### src/rtl/dp_mem_responder.sv
// Memory-side responder: arbitrates datapath I/D requests onto a single-port RAM.
// Optional access timeout with sticky mem_err is enabled by defining MEM_TIMEOUT_EN.
module dp_mem_responder #(
  parameter int ADDR_W  = 32,
  parameter int DATA_W  = 32,
  parameter int TIMEOUT = 64
) (
  input  logic              CLK,
  input  logic              RST,
  input  logic              iREN,
  input  logic [ADDR_W-1:0] iaddr,
  input  logic              dREN,
  input  logic              dWEN,
  input  logic [ADDR_W-1:0] daddr,
  input  logic [DATA_W-1:0] dstore,
  input  logic              halt,
  output logic              ihit,
  output logic [DATA_W-1:0] iload,
  output logic              dhit,
  output logic [DATA_W-1:0] dload,
  output logic              ramREN,
  output logic              ramWEN,
  output logic [ADDR_W-1:0] ramaddr,
  output logic [DATA_W-1:0] ramstore,
  input  logic [DATA_W-1:0] ramload,
  input  logic [1:0]        ramstate,
  output logic              halted,
  output logic              mem_err
);

  typedef enum logic [1:0] {IDLE, IACC, DACC, HALTED} state_t;
  typedef enum logic [1:0] {RAM_FREE, RAM_BUSY, RAM_ACCESS, RAM_ERROR} ramstate_t;

  if (TIMEOUT < 1) begin : g_bad_timeout
    $error("TIMEOUT must be at least 1");
  end

  state_t              r_state;
  state_t              w_next;
  logic [ADDR_W-1:0]   r_addr;
  logic [DATA_W-1:0]   r_store;
  logic                r_wr;
  logic                r_ihit;
  logic                r_dhit;
  logic [DATA_W-1:0]   r_iload;
  logic [DATA_W-1:0]   r_dload;
  logic                w_take_d;
  logic                w_take_i;
  logic                w_done;
  logic                w_in_acc;
  logic                w_ram_ok;
  logic                w_expire;

  assign w_in_acc = (r_state == IACC) || (r_state == DACC);
  assign w_ram_ok = (ramstate == RAM_ACCESS);

`ifdef MEM_TIMEOUT_EN
  localparam int CNT_W = $clog2(TIMEOUT + 1);
  logic [CNT_W-1:0] r_cnt;
  logic             r_mem_err;

  assign w_expire = (r_cnt == CNT_W'(TIMEOUT - 1));

  always_ff @(posedge CLK or posedge RST) begin
    if (RST) begin
      r_cnt     <= '0;
      r_mem_err <= 1'b0;
    end else begin
      if (w_in_acc && !w_ram_ok && (w_next == IDLE)) begin
        r_cnt     <= '0;
        r_mem_err <= 1'b1;
      end else if (w_in_acc && !w_ram_ok) begin
        r_cnt <= r_cnt + CNT_W'(1);
      end else begin
        r_cnt <= '0;
      end
    end
  end

  assign mem_err = r_mem_err;
`else
  assign w_expire = 1'b0;
  assign mem_err  = 1'b0;
`endif

  always_comb begin
    w_next   = r_state;
    w_take_d = 1'b0;
    w_take_i = 1'b0;
    w_done   = 1'b0;
    unique case (r_state)
      IDLE: begin
        // Requests are still held during the hit cycle, so they are not resampled then.
        if (halt) begin
          w_next = HALTED;
        end else if (!(r_ihit || r_dhit)) begin
          if (dWEN || dREN) begin
            w_next   = DACC;
            w_take_d = 1'b1;
          end else if (iREN) begin
            w_next   = IACC;
            w_take_i = 1'b1;
          end
        end
      end
      IACC, DACC: begin
        if (w_ram_ok) begin
          w_done = 1'b1;
          w_next = IDLE;
        end else if (w_expire) begin
          w_next = IDLE;
        end
      end
      default: w_next = HALTED;
    endcase
  end

  always_ff @(posedge CLK or posedge RST) begin
    if (RST) begin
      r_state <= IDLE;
      r_addr  <= '0;
      r_store <= '0;
      r_wr    <= 1'b0;
      r_ihit  <= 1'b0;
      r_dhit  <= 1'b0;
      r_iload <= '0;
      r_dload <= '0;
    end else begin
      r_state <= w_next;
      r_ihit  <= w_done && (r_state == IACC);
      r_dhit  <= w_done && (r_state == DACC);
      if (w_done && (r_state == IACC)) begin
        r_iload <= ramload;
      end
      if (w_done && (r_state == DACC) && !r_wr) begin
        r_dload <= ramload;
      end
      if (w_take_d) begin
        r_addr <= daddr;
        r_wr   <= dWEN;
        if (dWEN) begin
          r_store <= dstore;
        end
      end else if (w_take_i) begin
        r_addr <= iaddr;
        r_wr   <= 1'b0;
      end
    end
  end

  assign ramREN   = (r_state == IACC) || ((r_state == DACC) && !r_wr);
  assign ramWEN   = (r_state == DACC) && r_wr;
  assign ramaddr  = r_addr;
  assign ramstore = r_store;
  assign ihit     = r_ihit;
  assign dhit     = r_dhit;
  assign iload    = r_iload;
  assign dload    = r_dload;
  assign halted   = (r_state == HALTED);

endmodule

### config.mk
export PLATFORM = asap7
export DESIGN_NAME = dp_mem_responder
export DESIGN_NICKNAME = d
export VERILOG_FILES = /design/src/rtl/dp_mem_responder.sv
export SDC_FILE = /design/constraint.sdc
export NUM_CORES = 1
export LEC_CHECK = 0
export BUFFER_PORTS_ARGS = -buffer_cell BUFx2_ASAP7_75t_R
export CAP_MARGIN = 20
export CORE_MARGIN = 1
export CORE_UTILIZATION = 45
export CORNER = BC
export DETAILED_ROUTE_END_ITERATION = 10
export PLACE_DENSITY = 0.85
export RECOVER_POWER = 50
export REMOVE_ABC_BUFFERS = 1
export SLEW_MARGIN = 15
export SYNTH_ARGS = -nofsm -noshare
export SYNTH_HDL_FRONTEND = slang
export SYNTH_SLANG_ARGS = --single-unit
### constraint.sdc
# times in ps, capacitances in fF
create_clock -name CLK -period 672 [get_ports CLK]
set_clock_uncertainty 10 [all_clocks]
set_input_delay 67.2 -clock CLK [delete_from_list [all_inputs] [get_ports CLK]]
set_output_delay 67.2 -clock CLK [all_outputs]
set_load 10 [all_outputs]
# After elaboration in Yosys (flattened, before gate mapping)
# Cells that the tools add are included.
# word_totals
ff_bits	133
in_bits	136
out_inout_bits	134
word_cells	50
# op_classes
n_eq_ne	7
n_mux	21
reduce_logical	14
# ops
operator	count
$mux 32	2
$mux 1	13
$mux 2	5
$eq 2x2->1 const B	3
$logic_and 1x1->1	5
$ne 4x4->1 const B	1
$pmux 2 s2	1
$logic_or 1x1->1	3
$ne 3x3->1 const B	1
$reduce_and 3->1	1
$eq 2x1->1 const B	1
$logic_not 2->1	1
$ne 2x2->1 const B	1
$reduce_and 2->1	1
$reduce_bool 2->1	1
$reduce_or 2->1	1
$logic_not 1->1	1

# Longest topological paths before layout
# Gate-level depths: netlist (run 1).
# depth
depth_word	7
ltp_mapped	7
mapped_depth_nobuf	4

# Worst setup path after synthesis (run 1)
# Ideal clock, no wire load.
# synth_path
kind	input to register
startpoint	input dREN
endpoint	register r_addr[0] (netlist: ramaddr[0])
setup_time_ps	15.2
arrival_ps	171.8
required_time_ps	646.8
path_slack_ps	474.9
stages	5
n_path_buf	1
path_cell_list	OR3x1 -> AND5x1 -> BUFx2 -> OA211x2 -> AOI21x1
# synth_via
elab_chain_len	6
elab_cells_between_ends	11
classes_between	9 x mux; 2 x reduce/logical
# synth_rtl
element	line	text
start: declaration	12	input logic dREN,
$logic_or 1x1->1 (*)	97	if (dWEN || dREN) begin
$mux 1	97	
$mux 1	96	end else if (!(r_ihit || r_dhit)) begin
$mux 1	94	if (halt) begin
$mux 1	91	unique case (r_state)
$mux 32 or $reduce_bool 2->1 (tied branches)	-	
end signal: assignment	139	r_addr <= daddr;
end signal: assignment	145	r_addr <= iaddr;
end: declaration	40	logic [ADDR_W-1:0] r_addr;
# Every way passes the cells marked *; elsewhere a longest branch is shown, timed or not.
# A chain may end at the register's enable or synchronous reset.

# Worst setup path after layout (run 1)
# layout_path
startpoint	register r_state[1]
endpoint	register r_iload[24] (netlist: iload[24])
# layout_via
elab_chain_len	4
elab_cells_between_ends	5
classes_between	2 x eq/ne; 1 x mux; 2 x reduce/logical
# layout_rtl
element	line	text
start: declaration	38	state_t r_state;
start signal: assignment	129	r_state <= w_next;
$eq 2x1->1 or $eq 2x2->1 (tied branches)	91, 132	
$reduce_or 2->1	91	
$mux 1	91	
$logic_and 1x1->1 (*)	132	if (w_done && (r_state == IACC)) begin
end signal: assignment	133	r_iload <= ramload;
end: declaration	45	logic [DATA_W-1:0] r_iload;
# Marked as above.

==> results.py, run 1 <==
metrics = {
    "clock_tree": {
        "worstSkewPairLatency_ps": 60,
        "cts_inserted_buffers": 17,
        "ctsResizeCount": 0,
        "tritoncts_clock_tree": "done",
        "cts_hold_repair.buffers": 0,
        "postCtsSetupBuffers": 0,
        "cts_num_sinks": 133,
        "cts_root_buf": "BUFx4_ASAP7_75t_R",
        "clkTransAtPathRegs_ps": 12,
        "maximum_buffer_depth_of_the_clock_tree": 2,
        "cts_htree_levels": 4,
    },
    "critical_path": {
        "critPathRequiredTime_ps": 707,
        "r2r_start": "r_state[1]$_DFFE_PP0P_",
        "critical_path.max_fanout": 34,
        "worstSetupStartpoint": "r_state[1]$_DFFE_PP0P_",
        "worstSetupEndpoint": "iload[24]$_DFFE_PP0P_",
        "criticalPathCategory": "reg2reg",
        "kind_of_cell_with_the_highest_combined_delay_on_the_critical_path": "buffers and inverters",
        "slowest_stage": "OR4x1_ASAP7_75t_R",
        "setup.worst_path.start_class": "flop",
        "worstSetupPathDepth": 4,
        "timing.critical_path.arrival_ps": 367,
        "critical_path.reg2reg.endpoint": "iload[24]$_DFFE_PP0P_",
        "end_kind": "flop",
        "setup.reg_to_reg.worst_slack_ps": 339,
        "cells_along_the_critical_path": "INVx1 -> OR4x1 -> INVx2 -> OA21x2",
        "reg2regPathDepth": 4,
        "max_stage_delay_ps": 92,
        "critical_path.n_buffers_inverters": 2,
    },
    "detailed_routing": {
        "vias": 6924,
        "drt_pre_antenna_iters": 4,
        "detail-route-antenna-nets": 0,
        "routed_wire_length_per_instance_um": 1.83,
        "avgViaCountPerCell": 5.99,
        "wire_length_reported_by_the_detailed_router_mm": 2.11,
        "drt-initial-drc-count": 113,
        "route.detailed.drc": 0,
    },
    "synth": {
        "asyncSetResetFlopFracSynth_pct": 100,
        "yosys_most_used_dff": "DFFASRHQNx1_ASAP7_75t_R",
        "synthesis_stage_register_bit_count": 133,
        "post_synth_instance_area_um2": 92.5,
        "synthCells": 653,
        "post_synth_num_cell_types": 26,
        "synth_area_per_cell_um2": 0.142,
        "synth-seq-area-share_pct": 54.5,
        "synthesis_warnings": 1,
    },
    "floorplan": {
        "rows": 52,
        "io_pins": 270,
        "initial_core_utilization_pct": 46.2,
        "design.core.area_um2": 200,
        "fp.dieArea_um2": 267,
        "fp.dieW_um": 16.3,
        "die-height_um": 16.3,
    },
    "sta": {
        "fin_crit_ps": 333,
        "achievable_freq_mhz": 3010,
        "slew-limit-headroom_pct": 21.6,
        "final.setup.worst_slack_ps": 339,
        "timing.final.setup_violations": 0,
        "tightestPinTransition_ps": 251,
        "finalHoldViolCount": 0,
        "rsz0062_at_grt": "false",
        "slew_viol_final": 0,
        "timing.final.crit_share_pct": 49.5,
        "fin_tns_setup_ps": 0,
        "worst_hold_slack_across_all_endpoints_ps": 10.1,
    },
    "placement": {
        "postPlaceCellArea_um2": 117,
        "place_congestion": 0.555,
        "placedCellCount": 1123,
        "dpl_worst_slack_ps": 380,
        "place.port_buffers": 268,
        "place_hpwl_mm": 1.59,
    },
    "power": {
        "power.switching_mw": 0.939,
        "seqPwrFrac_pct": 31.6,
        "design_power_total_mw": 1.97,
        "p_int_mw": 1.03,
        "share_comb_of_total_power_pct": 53.0,
        "leakage_nw": 63.2,
        "power_density_mw_per_mm2": 16100,
        "swShare_pct": 47.7,
        "clock_power_share_pct": 15.4,
        "vdd_ir_drop_max_mv": 3.71,
    },
    "finish": {
        "layout.cell_area.non_filler_um2": 122,
        "final.fill_count": 1082,
        "n_antenna_cell": 0,
        "ff_latch_area_um2": 50.4,
        "postLayoutCoreUtil_pct": 61.1,
        "nNetsFinal": 1175,
        "multi_input_comb_area_um2": 30.7,
        "area.growth.synth_to_final_pct": 32.2,
        "final_cell_count_no_fill": 1156,
        "drive_gt1_share_pct": 44.8,
    },
    "worst_hold_path": {
        "hold_path_class": "in2reg",
    },
    "flow_run": {
        "max-cap-violations": 0,
    },
    "grt": {
        "first_global_vias": 6602,
        "grt_use_total_pct": 9.60,
        "grt_max_degree": 75,
        "grt_first_pass_wirelength_mm": 3.26,
        "grt.overflow.total": 0,
    },
    "run_status": {
        "outcome": "finished clean",
    },
}
## layout make-up
cell class	instances	area share (%)
Tie cell	134	4.79
Clock buffer	22	3.35
Sequential cell	133	41.2
Clock inverter	10	0.704
Tap cell	104	2.48
Inverter	172	6.18
Multi-Input combinational cell	310	25.1
Timing Repair Buffer	271	16.2
## how the worst min path moves through the flow
stage / from / end / depth (start not counted)
finish: dstore[10] / ramstore[10]$_DFFE_PP0P_ / 2
global route: dstore[23] / ramstore[23]$_DFFE_PP0P_ / 2
CTS: dstore[8] / ramstore[8]$_DFFE_PP0P_ / 2
detailed placement: ramaddr[25]$_DFFE_PP0P_ / ramaddr[25]$_DFFE_PP0P_ / 1
global placement: ramaddr[2]$_DFFE_PP0P_ / ramaddr[2]$_DFFE_PP0P_ / 1
floorplan: ramaddr[0]$_DFFE_PP0P_ / ramaddr[0]$_DFFE_PP0P_ / 1
## registers in the layout (all words and copies together) (netlist names)
register and flops:
ramaddr 32, r_wr 1, r_state 2, iload 32
ramstore 32, dhit 1, dload 32, ihit 1
## cells by family after synthesis
family          synth area share, %
buf+inv                        12.2
compound gates                 19.5
simple gates                   13.7
flops                          54.5
other cells                  0.0946
## placed cells by master, fill, tap and decap left out
cell,count
BUFx2_ASAP7_75t_R,272
INVx1_ASAP7_75t_R,170
DFFASRHQNx1_ASAP7_75t_R,133
TIEHIx1_ASAP7_75t_R,133
NAND2x1_ASAP7_75t_R,98
OA21x2_ASAP7_75t_R,97
OA211x2_ASAP7_75t_R,33
AOI21x1_ASAP7_75t_R,33
OR2x2_ASAP7_75t_R,32
BUFx10_ASAP7_75t_R,16
INVx3_ASAP7_75t_R,5
INVx5_ASAP7_75t_R,4
AND3x1_ASAP7_75t_R,3
INVx2_ASAP7_75t_R,2
OR5x2_ASAP7_75t_R,2
AND2x2_ASAP7_75t_R,2
OAI21x1_ASAP7_75t_R,2
AND4x1_ASAP7_75t_R,2
AO21x1_ASAP7_75t_R,2
BUFx8_ASAP7_75t_R,2
OR3x1_ASAP7_75t_R,1
AND5x1_ASAP7_75t_R,1
OR4x1_ASAP7_75t_R,1
NOR2x1_ASAP7_75t_R,1
TIELOx1_ASAP7_75t_R,1
BUFx4_ASAP7_75t_R,1
BUFx12_ASAP7_75t_R,1
INVx4_ASAP7_75t_R,1
BUFx3_ASAP7_75t_R,1
## per-layer routing
metal / vias to the layer above / GRT usage, % / wire length (µm)
M4: 189 / 4.45 / 264
M5: 0 / 5.69 / 208
M6: 0 / 0 / 0
M3: 507 / 18.1 / 962
M1: 2617 / - / -
M7: - / 0 / 0
M2: 3611 / 19.4 / 675
## power groups by stage
stage | clock [mW] | sequential, mW | combinational (mW)
6_report | 0.303 | 0.623 | 1.04
3_3_place_gp | 0 | 0.628 | 1.04
4_1_cts | 0.306 | 0.623 | 1.05
5_1_grt | 0.316 | 0.630 | 1.08
2_1_floorplan | 0 | 0.621 | 0.826
3_5_place_dp | 0 | 0.629 | 1.05
## cell usage after synthesis, types with 3 or more instances
library cell	instances	area [µm²]
AND3x1_ASAP7_75t_R	3	0.262
AOI21x1_ASAP7_75t_R	33	3.85
BUFx2_ASAP7_75t_R	12	0.875
BUFx3_ASAP7_75t_R	14	1.22
BUFx6f_ASAP7_75t_R	6	0.875
DFFASRHQNx1_ASAP7_75t_R	133	50.4
INVx1_ASAP7_75t_R	169	7.39
NAND2x1_ASAP7_75t_R	98	8.57
OA211x2_ASAP7_75t_R	33	3.85
OA21x2_ASAP7_75t_R	97	9.90
OR2x2_ASAP7_75t_R	32	2.80
Power figures use the tool's default switching activity.
==> inputs of run 2 (changes only) <==
==> constraint.sdc (replaced) <==
# times in ps, capacitances in fF
create_clock -name CLK -period 315 [get_ports CLK]
set_clock_uncertainty 10 [all_clocks]
set_input_delay 31.5 -clock CLK [delete_from_list [all_inputs] [get_ports CLK]]
set_output_delay 31.5 -clock CLK [all_outputs]
set_load 10 [all_outputs]
==> run 2 against run 1 <==
The run now ends with max-capacitance violations, max-slew violations unresolved. Sequential share of layout area shrank 7.0 points. Wire length is 27% higher. Hold slack worse by 7.1 ps. Sequential cell count is the same. Critical endpoint is now ramaddr[10]$_DFFE_PP0P_.
==> results.py, run 2 (synthesis results as in run 1) <==
metrics = {
    "power": {
        "design_power_total_mw": 4.56,
        "power_density_mw_per_mm2": 30900,
        "vdd_ir_drop_max_mv": 8.73,
        "leakage_nw": 81.5,
    },
    "sta": {
        "slew_viol_final": 62,
        "rsz0062_at_grt": "false",
        "final.setup.worst_slack_ps": 36.2,
        "finalHoldViolCount": 0,
        "timing.final.crit_share_pct": 88.5,
        "fin_crit_ps": 279,
        "tightestPinTransition_ps": 380,
        "fin_tns_setup_ps": 0,
        "slew-limit-headroom_pct": -18.6,
        "achievable_freq_mhz": 3590,
        "timing.final.setup_violations": 0,
    },
    "finish": {
        "nNetsFinal": 1509,
        "n_antenna_cell": 0,
        "area.growth.synth_to_final_pct": 59.3,
        "mostFrequentLayoutCells": "BUFx2_ASAP7_75t_R (598), INVx1_ASAP7_75t_R (169), DFFASRHQNx1_ASAP7_75t_R (133), TIEHIx1_ASAP7_75t_R (133), NAND2x1_ASAP7_75t_R (98)",
        "final_common_cell": "BUFx2_ASAP7_75t_R",
        "drive_gt1_share_pct": 58.2,
        "final.fill_count": 861,
    },
    "critical_path": {
        "cells_along_the_critical_path": "OA211x2 -> BUFx6f -> OA211x2 -> BUFx2 -> AOI21x1 -> BUFx2",
        "critical_path.max_fanout": 47,
        "setup.reg_to_reg.worst_slack_ps": 36,
        "max_stage_delay_ps": 59,
        "slowest_stage": "OA211x2_ASAP7_75t_R",
        "kind_of_cell_with_the_highest_combined_delay_on_the_critical_path": "compound AO/OA/AOI/OAI gates",
        "reg2regPathDepth": 6,
        "setup.worst_path.start_class": "flop",
        "worstSetupPathDepth": 6,
        "timing.critical_path.arrival_ps": 316,
        "criticalPathCategory": "reg2reg",
        "critical_path.n_buffers_inverters": 3,
        "end_kind": "flop",
        "critPathRequiredTime_ps": 352,
    },
    "detailed_routing": {
        "drt_pre_antenna_iters": 4,
        "wire_length_reported_by_the_detailed_router_mm": 2.68,
        "vias": 8749,
        "route.detailed.drc": 0,
        "avgViaCountPerCell": 5.87,
        "routed_wire_length_per_instance_um": 1.80,
        "drt-initial-drc-count": 141,
        "detail-route-antenna-nets": 0,
    },
    "grt": {
        "first_global_vias": 8115,
        "grt_use_total_pct": 11.3,
        "grt_max_degree": 62,
        "grt.overflow.total": 0,
        "grt_first_pass_wirelength_mm": 3.86,
    },
    "worst_hold_path": {
        "worstHoldPathCells": 5,
        "hold_path_class": "in2reg",
    },
    "floorplan": {
        "fp.dieArea_um2": 267,
        "initial_core_utilization_pct": 46.2,
        "rows": 52,
        "fp.dieW_um": 16.3,
        "io_pins": 270,
        "design.core.area_um2": 200,
        "die-height_um": 16.3,
    },
    "clock_tree": {
        "tritoncts_clock_tree": "done",
        "maximum_buffer_depth_of_the_clock_tree": 2,
        "cts_root_buf": "BUFx4_ASAP7_75t_R",
        "ctsResizeCount": 0,
        "cts_num_sinks": 133,
        "cts_inserted_buffers": 17,
        "cts_htree_levels": 4,
        "worstSkewPairLatency_ps": 61,
        "clkTransAtPathRegs_ps": 12,
    },
    "flow_run": {
        "max-cap-violations": 1,
    },
    "placement": {
        "place.port_buffers": 268,
        "place_hpwl_mm": 1.62,
        "dpl_worst_slack_ps": 81.3,
        "place_congestion": 0.567,
    },
    "run_status": {
        "outcome": "complete, but fails checks",
        "violations": "max-capacitance violations, max-slew violations",
    },
}
[run 2: repair_timing]
item                                   4_1_cts  5_1_grt
endpoints found under the hold margin      189       55
setup buffers                                0        0
hold buffers                               234       91
[run 2: power by group]
group | internal (mW) | switching, mW
Combinational | 0.932 | 1.63
Sequential | 1.12 | 0.218
Clock | 0.372 | 0.289
[run 2: stage by stage]
stage,area (µm²),std cells,util [%],hold slack (ps)
floorplan,94.5,749,-,23.9
global placement,119,1133,59.2,29.1
detailed placement,119,1133,59.2,29.2
CTS,141,1399,70.4,-14.9
global route,147,1490,73.6,1.22
finish,147,1490,73.6,3.05
[run 2: worst min-delay path, delay by kind of cell]
family          cells  cell delay [ps]
simple gates        1                7
buf+inv             2               24
compound gates      2               22
[run 2: final cells by class]
class                           count  area (µm²)  area share (%)
Clock inverter                     12        1.34           0.911
Clock buffer                       20        3.91            2.65
Inverter                          172        7.58            5.15
Multi-Input combinational cell    310        30.7            20.8
Timing Repair Buffer              605        44.5            30.2
Tie cell                          134        5.86            3.98
Sequential cell                   133        50.4            34.2
Tap cell                          104        3.03            2.06
[run 2: routing by layer]
layer	wire, µm	share of wire, %	global-route usage, %	vias up
M4	296	11	4.25	194
M6	0	0	0	0
M1	-	-	-	3285
M3	1410	53	24.2	675
M5	181	6.8	4.48	0
M2	788	29	22.0	4595
M7	0	0	0	-
[run 2: worst paths after layout]
| kind | from | end |
|---|---|---|
| hold reg to reg | ramaddr[17]$_DFFE_PP0P_ | ramaddr[17]$_DFFE_PP0P_ |
| hold / removal | daddr[3] | ramaddr[3]$_DFFE_PP0P_ |
| max in group asynchronous | RST | ramaddr[15]$_DFFE_PP0P_ |
| setup / recovery | dhit$_DFF_PP0_ | ramaddr[10]$_DFFE_PP0P_ |
| setup reg to reg | dhit$_DFF_PP0_ | ramaddr[10]$_DFFE_PP0P_ |
| min in group asynchronous | RST | ramstore[25]$_DFFE_PP0P_ |
==> inputs of run 3 (changes only) <==
--- a/config.mk
+++ b/config.mk
@@ -7,11 +7,13 @@
 export LEC_CHECK = 0
 export BUFFER_PORTS_ARGS = -buffer_cell BUFx2_ASAP7_75t_R
 export CAP_MARGIN = 20
+export CELL_PAD_IN_SITES_DETAIL_PLACEMENT = 1
+export CELL_PAD_IN_SITES_GLOBAL_PLACEMENT = 1
 export CORE_MARGIN = 1
-export CORE_UTILIZATION = 45
+export CORE_UTILIZATION = 39
 export CORNER = BC
 export DETAILED_ROUTE_END_ITERATION = 10
-export PLACE_DENSITY = 0.85
+export PLACE_DENSITY = 0.93
 export RECOVER_POWER = 50
 export REMOVE_ABC_BUFFERS = 1
 export SLEW_MARGIN = 15
==> run 3 against run 2 <==
Global-route usage is 1.2 points higher. Count of clock-buffer cells in the layout stayed put. The run still ends with max-capacitance violations, max-slew violations unresolved. Fmax is 2.1% higher. Non-clock buffer count is 2 higher. Cell count is 0.54% higher. Final area hardly changed. Largest power group unchanged. Sequential cell count stayed put. Critical path type unchanged. Sequential share of layout area hardly changed.
==> results.py, run 3 (synthesis results as in run 1) <==
metrics = {
    "sta": {
        "fin_crit_ps": 273,
        "achievable_freq_mhz": 3660,
        "fin_tns_setup_ps": 0,
        "slew_viol_final": 64,
        "timing.final.crit_share_pct": 86.7,
        "timing.final.setup_violations": 0,
        "final.setup.worst_slack_ps": 41.9,
        "finalHoldViolCount": 0,
        "slew-limit-headroom_pct": -26.1,
        "tightestPinTransition_ps": 403,
        "rsz0062_at_grt": "false",
    },
    "clock_tree": {
        "ctsResizeCount": 0,
        "clkTransAtPathRegs_ps": 11,
        "tritoncts_clock_tree": "done",
        "worstSkewPairLatency_ps": 63,
        "cts_num_sinks": 133,
        "maximum_buffer_depth_of_the_clock_tree": 2,
        "cts_htree_levels": 4,
        "cts_inserted_buffers": 17,
        "postCtsSetupBuffers": 0,
        "cts_hold_repair.buffers": 236,
        "cts_root_buf": "BUFx4_ASAP7_75t_R",
    },
    "placement": {
        "place.port_buffers": 268,
        "place_congestion": 0.538,
        "place_hpwl_mm": 1.84,
        "dpl_worst_slack_ps": 86.7,
    },
    "critical_path": {
        "criticalPathCategory": "reg2reg",
        "max_stage_delay_ps": 65,
        "worstSetupStartpoint": "r_state[0]$_DFFE_PP0P_",
        "kind_of_cell_with_the_highest_combined_delay_on_the_critical_path": "simple AND/OR/NAND/NOR gates",
        "critical_path.n_buffers_inverters": 3,
        "critical_path.max_fanout": 65,
        "setup.worst_path.start_class": "flop",
        "cells_along_the_critical_path": "INVx2 -> OR5x2 -> BUFx6f -> NAND2x1 -> OA21x2 -> BUFx2",
        "end_kind": "flop",
        "critPathRequiredTime_ps": 351,
        "r2r_start": "r_state[0]$_DFFE_PP0P_",
        "timing.critical_path.arrival_ps": 309,
        "slowest_stage": "DFFASRHQNx1_ASAP7_75t_R",
    },
    "detailed_routing": {
        "detail-route-antenna-nets": 0,
        "m3_length_mm": 1.98,
        "route.layer.m2.wl_mm": 1.05,
        "wire_length_reported_by_the_detailed_router_mm": 3.58,
        "route.detailed.drc": 0,
        "wl_m4_um": 313,
        "vias": 9226,
        "drt-initial-drc-count": 204,
        "routed_wire_length_per_instance_um": 2.39,
        "avgViaCountPerCell": 6.16,
        "drt_pre_antenna_iters": 4,
    },
    "floorplan": {
        "design.core.area_um2": 232,
        "initial_core_utilization_pct": 39.9,
        "fp.dieW_um": 17.4,
        "fp.dieArea_um2": 303,
        "die-height_um": 17.4,
        "io_pins": 270,
        "rows": 56,
    },
    "grt": {
        "grt_first_pass_wirelength_mm": 4.72,
        "first_global_vias": 8798,
        "grt_max_degree": 66,
        "grt_use_total_pct": 12.5,
        "grt.overflow.total": 0,
    },
    "finish": {
        "drive_gt1_share_pct": 58.2,
        "mostFrequentLayoutCells": "BUFx2_ASAP7_75t_R (599), INVx1_ASAP7_75t_R (170), DFFASRHQNx1_ASAP7_75t_R (133), TIEHIx1_ASAP7_75t_R (133), NAND2x1_ASAP7_75t_R (98)",
        "area.growth.synth_to_final_pct": 59.2,
        "n_antenna_cell": 0,
        "nNetsFinal": 1511,
        "final.fill_count": 1952,
        "final_common_cell": "BUFx2_ASAP7_75t_R",
    },
    "worst_hold_path": {
        "hold_path_class": "in2reg",
        "worstHoldStart": "daddr[18]",
    },
    "power": {
        "power_density_mw_per_mm2": 31300,
        "leakage_nw": 81.4,
        "vdd_ir_drop_max_mv": 9.91,
    },
    "run_status": {
        "outcome": "complete, but fails checks",
        "violations": "max-capacitance violations, max-slew violations",
    },
    "flow_run": {
        "max-cap-violations": 1,
    },
}
## run 3: power breakdown
part | internal, mW | switching [mW] | total, mW
registers | 1.12 | 0.226 | 1.35
logic | 0.935 | 1.68 | 2.62
clock network | 0.366 | 0.283 | 0.649
## run 3: worst reg2reg max path: cells and delay by family (launching register included)
| family | cells | stage delay, ps |
|---|---|---|
| AND/OR/NAND/NOR | 2 | 113 |
| AO/OA/AOI/OAI | 1 | 20 |
| flip-flops | 1 | 65 |
| buffers and inverters | 3 | 50 |
## run 3: layout make-up
cell class                 count  area [µm²]  share of cell area [%]
clock buffer                  20        3.91                    2.65
clock inverter                10       0.889                   0.604
inverter                     172        7.57                    5.14
multi-input combinational    310        30.7                    20.8
sequential                   133        50.4                    34.2
tap                          112        3.27                    2.22
tie                          134        5.86                    3.98
timing repair buffer         607        44.7                    30.3
## run 3: path summary, 6_finish.rpt
| kind | depth (start not counted) | end | slack (ps) |
|---|---|---|---|
| setup / recovery | 6 | ramstore[18]$_DFFE_PP0P_ | 42 |
| max in group asynchronous | 4 | ramaddr[2]$_DFFE_PP0P_ | 64 |
| hold / removal | 5 | ramaddr[18]$_DFFE_PP0P_ | 4 |
| min in group asynchronous | 3 | dload[2]$_DFFE_PP0P_ | 69 |
| setup reg to reg | 6 | ramstore[18]$_DFFE_PP0P_ | 42 |
| hold reg to reg | 1 | ramaddr[2]$_DFFE_PP0P_ | 32 |
## run 3: routing by layer
layer,part of all wire (%),global-route usage (%)
M7,0,0
M2,29,23.1
M6,0,0
M4,8.7,4.55
M5,6.5,4.59
M3,55,28.2
## run 3: metrics by stage
stage	hold slack [ps]	power, mW	util (%)	cell area, µm²	std cells
5_1_grt	1.17	4.72	63.5	147	1498
6_report	4.31	4.61	63.5	147	1498
3_3_place_gp	29.1	3.57	51.3	119	1142
3_5_place_dp	29.3	3.60	51.3	119	1142
2_1_floorplan	23.9	3.09	-	94.5	749
4_1_cts	-13.3	4.46	60.8	141	1408
